`config.mk`:
```
export PLATFORM = ihp-sg13g2
export DESIGN_NAME = display_scan
export DESIGN_NICKNAME = d
export VERILOG_FILES = /design/src/rtl/display_scan.sv
export SDC_FILE = /design/constraint.sdc
export NUM_CORES = 1
export LEC_CHECK = 0
export BUFFER_PORTS_ARGS = -buffer_cell sg13g2_buf_4
export CORE_UTILIZATION = 50
export CTS_CLUSTER_SIZE = 5
export DETAILED_ROUTE_END_ITERATION = 10
export PLACE_DENSITY = 0.85
export SLEW_MARGIN = 20
export SYNTH_ARGS = -nofsm -noshare
export SYNTH_HDL_FRONTEND = slang
export SYNTH_SLANG_ARGS = --single-unit
```
`constraint.sdc`:
```
create_clock -name clk -period 1.55 [get_ports clk]
set_input_delay 0.31 -clock clk [delete_from_list [all_inputs] [get_ports clk]]
set_output_delay 0.31 -clock clk [all_outputs]
set_load 0.01 [all_outputs]
```
`src/rtl/display_scan.sv`:
```
// rtl/display_scan.sv - 4-digit multiplexed 7-segment scan driver with frame-boundary value commit.
// Optional leading-zero blanking is enabled by defining LEAD_BLANK_EN.
module display_scan #(
  parameter int PRESCALE = 50000
) (
  input  logic        clk,
  input  logic        rst,
  input  logic        load,
  input  logic [15:0] value,
  output logic        ready,
  output logic [3:0]  data_out,
  output logic [3:0]  dig_out,
  output logic        frame_tick
);

  localparam int CW = $clog2(PRESCALE);
  localparam logic [CW-1:0] CNT_LAST = CW'(PRESCALE - 1);

  logic [CW-1:0] cnt;
  logic [1:0]    idx;
  logic [15:0]   pending;
  logic          pend_valid;
  logic [15:0]   shadow;

  logic          wrap;
  logic          frame_wrap;
  logic          commit;
  logic          accept;
  logic [1:0]    idx_nx;
  logic [15:0]   shadow_nx;

  // Digit code for the decoder; blank code 4'hF hides leading zeros when enabled.
  function automatic logic [3:0] digit_code(input logic [15:0] v, input logic [1:0] i);
    logic [3:0] nib;
    logic       blank;
    blank = 1'b0;
    case (i)
      2'd0:    nib = v[3:0];
      2'd1:    nib = v[7:4];
      2'd2:    nib = v[11:8];
      default: nib = v[15:12];
    endcase
`ifdef LEAD_BLANK_EN
    case (i)
      2'd1:    blank = (v[15:4] == 12'h000);
      2'd2:    blank = (v[15:8] == 8'h00);
      2'd3:    blank = (v[15:12] == 4'h0);
      default: blank = 1'b0;
    endcase
`endif
    return blank ? 4'hF : nib;
  endfunction

  always_comb begin
    wrap       = (cnt == CNT_LAST);
    frame_wrap = wrap && (idx == 2'd3);
    commit     = frame_wrap && pend_valid;
    accept     = load && ready;
    idx_nx     = wrap ? idx + 2'd1 : idx;
    shadow_nx  = commit ? pending : shadow;
  end

  assign ready = ~pend_valid;

  always_ff @(posedge clk or posedge rst) begin
    if (rst) begin
      cnt        <= '0;
      idx        <= 2'd0;
      pending    <= 16'h0000;
      pend_valid <= 1'b0;
      shadow     <= 16'h0000;
      data_out   <= 4'h0;
      dig_out    <= 4'b1110;
      frame_tick <= 1'b0;
    end else begin
      cnt        <= wrap ? '0 : cnt + 1'b1;
      idx        <= idx_nx;
      shadow     <= shadow_nx;
      frame_tick <= frame_wrap;
      // Commit and accept are exclusive: accept needs pend_valid low, commit needs it high.
      if (commit) begin
        pend_valid <= 1'b0;
      end else if (accept) begin
        pending    <= value;
        pend_valid <= 1'b1;
      end
      data_out   <= digit_code(shadow_nx, idx_nx);
      dig_out    <= ~(4'b0001 << idx_nx);
    end
  end

endmodule

```
==> key figures <==
Worst setup path
  • CP arrival: 1630 ps
  • Critical path cell sequence: nand2b_1 -> nor4_1 -> and2_2 -> and4_1 -> buf_1 -> mux2_1
  • CP Class: flop to flop
  • Worst Setup Start Kind: flop
  • CP Capture Type: flop
  • CP top delay family: simple AND/OR/NAND/NOR gates
  • CP peak stage delay: 240 ps
  • Worst Path Max Fanout: 6
  • Slowest cell on the critical path: nor4_1
  • Worst path bufs/invs: 1
  • CP Data Required Time: 1760 ps

Routing
  • # DRC: 0
  • Metal3 wire len: 3020 µm
  • Routed Wire Length: 6730 µm
  • Post-DR wirelength/cell: 23.8 µm
  • Starting DRC count in detailed routing: 90
  • Final ANT Viol Nets: 0
  • Via count: 1692
  • Detailed-route vias per instance: 5.98
  • WL Metal2: ~3600 µm
  • DR WL Metal4: 63 µm
  • Drt pass-1 iters: 4

Timing
  • Worst Tran Pin Value: 403 ps
  • Final Max Slew Viols: 0
  • Period utilization: 0.914
  • RSZ-0062 raised after global routing: no
  • Final min period: 1420 ps
  • # setup viols final: 0
  • Max Clock Freq: between 0.7 and 0.8 GHz
  • Final hold vios: 0
  • Hold WS: 168 ps
  • Max-fanout violation count: 1
  • Max-slew headroom: 0.839
  • Worst Clk Skew: between 4 and 5 ps
  • Fin Setup TNS: 0 ps
  • Final worst slack: 133 ps

Global route
  • GRT Metal2 Usage: 0.148
  • Largest net degree at the start of global routing: 17
  • Gr busiest metal: Metal2
  • Grt total ovfl: 0
  • Vias in the first global route: 1880
  • First-pass GRT wire length: about 11000 µm
  • GRT Metal4 Usage: 0
  • Initial antenna violation count: 0
  • Tot GR Track Use: 0.0591
  • Metal3 Resource Use GR: 0.0950

Floorplanning
  • I/O pin cnt: 29
  • Die Wd: 133 µm
  • Die height: 133 µm
  • CORE AREA: 0.00925 mm²
  • Rows: 25
  • Initial Util: 0.522
  • Tap cells: 0
  • Die area: 0.0178 mm²

Synthesis
  • Syn Inst Count: 220
  • Post-synth net total: 239
  • Synth area leaders: dfrbpq_1, mux2_1, nand3_1, xnor2_1, nand2_1
  • Yosys top cell by area: dfrbpq_1
  • Sequential share of the synthesized area: 0.608
  • Number of synthesized register bits: 60
  • Mapped Area: 0.00483 mm²
  • Area share of the largest cell type after synthesis: 0.608
  • Synth warn: 1
  • Synth unique cells: 23
  • Post-Syn Area per Cell: 22.0 µm²

CTS
  • Clock buffer depth: 2
  • Post-CTS resize count: 0
  • CTS H-Tree Depth: 4
  • Number of buffers created by CTS: 17
  • Worst-Skew Late Latency: 330 ps
  • CTS tree: built
  • Postcts setup bufs: 0
  • Clock-pin slew on the worst setup and hold paths: 30 ps
  • Clk root buf: buf_4
  • CTS sink count: 60
  • CTS hold repair buffers: 0

Layout
  • Non-Filler Instances: 283
  • Layout cell share with drive strength beyond 1: 0.205
  • Nets: 300
  • Fillers: 456
  • P&R area growth vs syn: 18.2%
  • Utilization after layout: 0.617
  • Finished Cell Area: 0.00571 mm²
  • Diode count: 0

Pwr
  • PwrDens: around 590 mW/mm²
  • Leakage Power: ~260 nW
  • Worst VDD drop: 0.00529 V
  • Power Total: 3.38 mW

Placed design
  • Pre-CTS setup slack: 76.2 ps
  • Port Buffer Count: 28
  • Dpl cell area: around 0.0053 mm²
  • Routability cong.: 0.476
  • Final HPWL DP: about 5000 µm
  • Inst Count DP: 262

Status
  • Run status: complete, but fails checks
  • Violated checks: max-fanout violations

Job
  • Max Cap Violations: 0

Worst hold path
  • Worst min path class: input pin to flop
area by class of cell:
type	instances	area, µm²	area share
clock inverters	4	21.8	0.00381
flip-flops and latches	60	2940	0.515
multi-input cells	139	1690	0.296
inverters	10	56.2	0.00985
clock buffers	17	392	0.0686
repair buffers	53	611	0.107
power by group:
| part | switching [mW] | total (mW) | internal (mW) |
|---|---|---|---|
| clock network | 0.424 | 1.21 | 0.784 |
| registers | 0.00805 | 2.11 | 2.10 |
| logic | 0.0274 | 0.0650 | 0.0376 |
| total | 0.459 | 3.38 | 2.92 |
kinds of logic after synthesis:
family,count (synthesis),synth area share
simple gates,67,0.126
buf+inv,21,0.0424
compound gates,19,0.0357
xor+xnor,15,0.0451
mux,38,0.143
flops,60,0.608
registers in the layout, summed over array words and instances, names as in the netlist:
name        flops
idx             2
pend_valid      1
pending        16
dig_out         4
frame_tick      1
data_out        4
cnt            16
shadow         16
layer usage:
metal / part of all wire / vias up
Metal1: - / 939
Metal2: 0.54 / 733
Metal3: 0.45 / 20
Metal4: 0.0094 / 0
Metal5: 0 / -
cells in the mapped netlist:
library cell and instances:
dfrbpq_1 60, mux2_1 38, nand3_1 17, nand2_1 13, inv_1 10, o21ai_1 10, a21oi_1 9, nor2_1 9
xnor2_1 9, buf_1 8, nand4_1 8, xor2_1 6, and2_1 5, nand2b_1 4, nor2b_1 3, buf_8 2
nor3_1 2, nor4_1 2, and3_1 1, and4_1 1, buf_16 1, nor4_2 1, or2_1 1
placed cells by master (no fill, tap or decap), types with 6 or more instances in the layout:
cell type	n
dfrbpq_1	60
buf_1	15
inv_1	13
xor2_1	6
buf_8	16
mux2_1	38
nand3_1	17
nor2_1	9
nand2_1	13
xnor2_1	9
o21ai_1	10
buf_4	30
nand4_1	8
a21oi_1	9
buf_2	9
worst register-to-register path, stage delays in order (launching register included):
cell,delay (ps)
dfrbpq_1,200
nand2b_1,90
nor4_1,240
and2_2,210
and4_1,200
buf_1,160
mux2_1,190
worst paths after layout:
kind	slack [ps]	depth (start not counted)	from	to
setup / recovery	130	6	cnt[13]$_DFF_PP0_	shadow[6]$_DFF_PP0_
hold / removal	170	2	value[14]	pending[14]$_DFFE_PP0P_
setup reg to reg	130	6	cnt[13]$_DFF_PP0_	shadow[6]$_DFF_PP0_
hold reg to reg	290	1	cnt[3]$_DFF_PP0_	cnt[3]$_DFF_PP0_
max in group asynchronous	920	4	rst	frame_tick$_DFF_PP0_
min in group asynchronous	240	2	rst	pending[10]$_DFFE_PP0P_
Note: power is estimated with default switching activity, not from simulation.
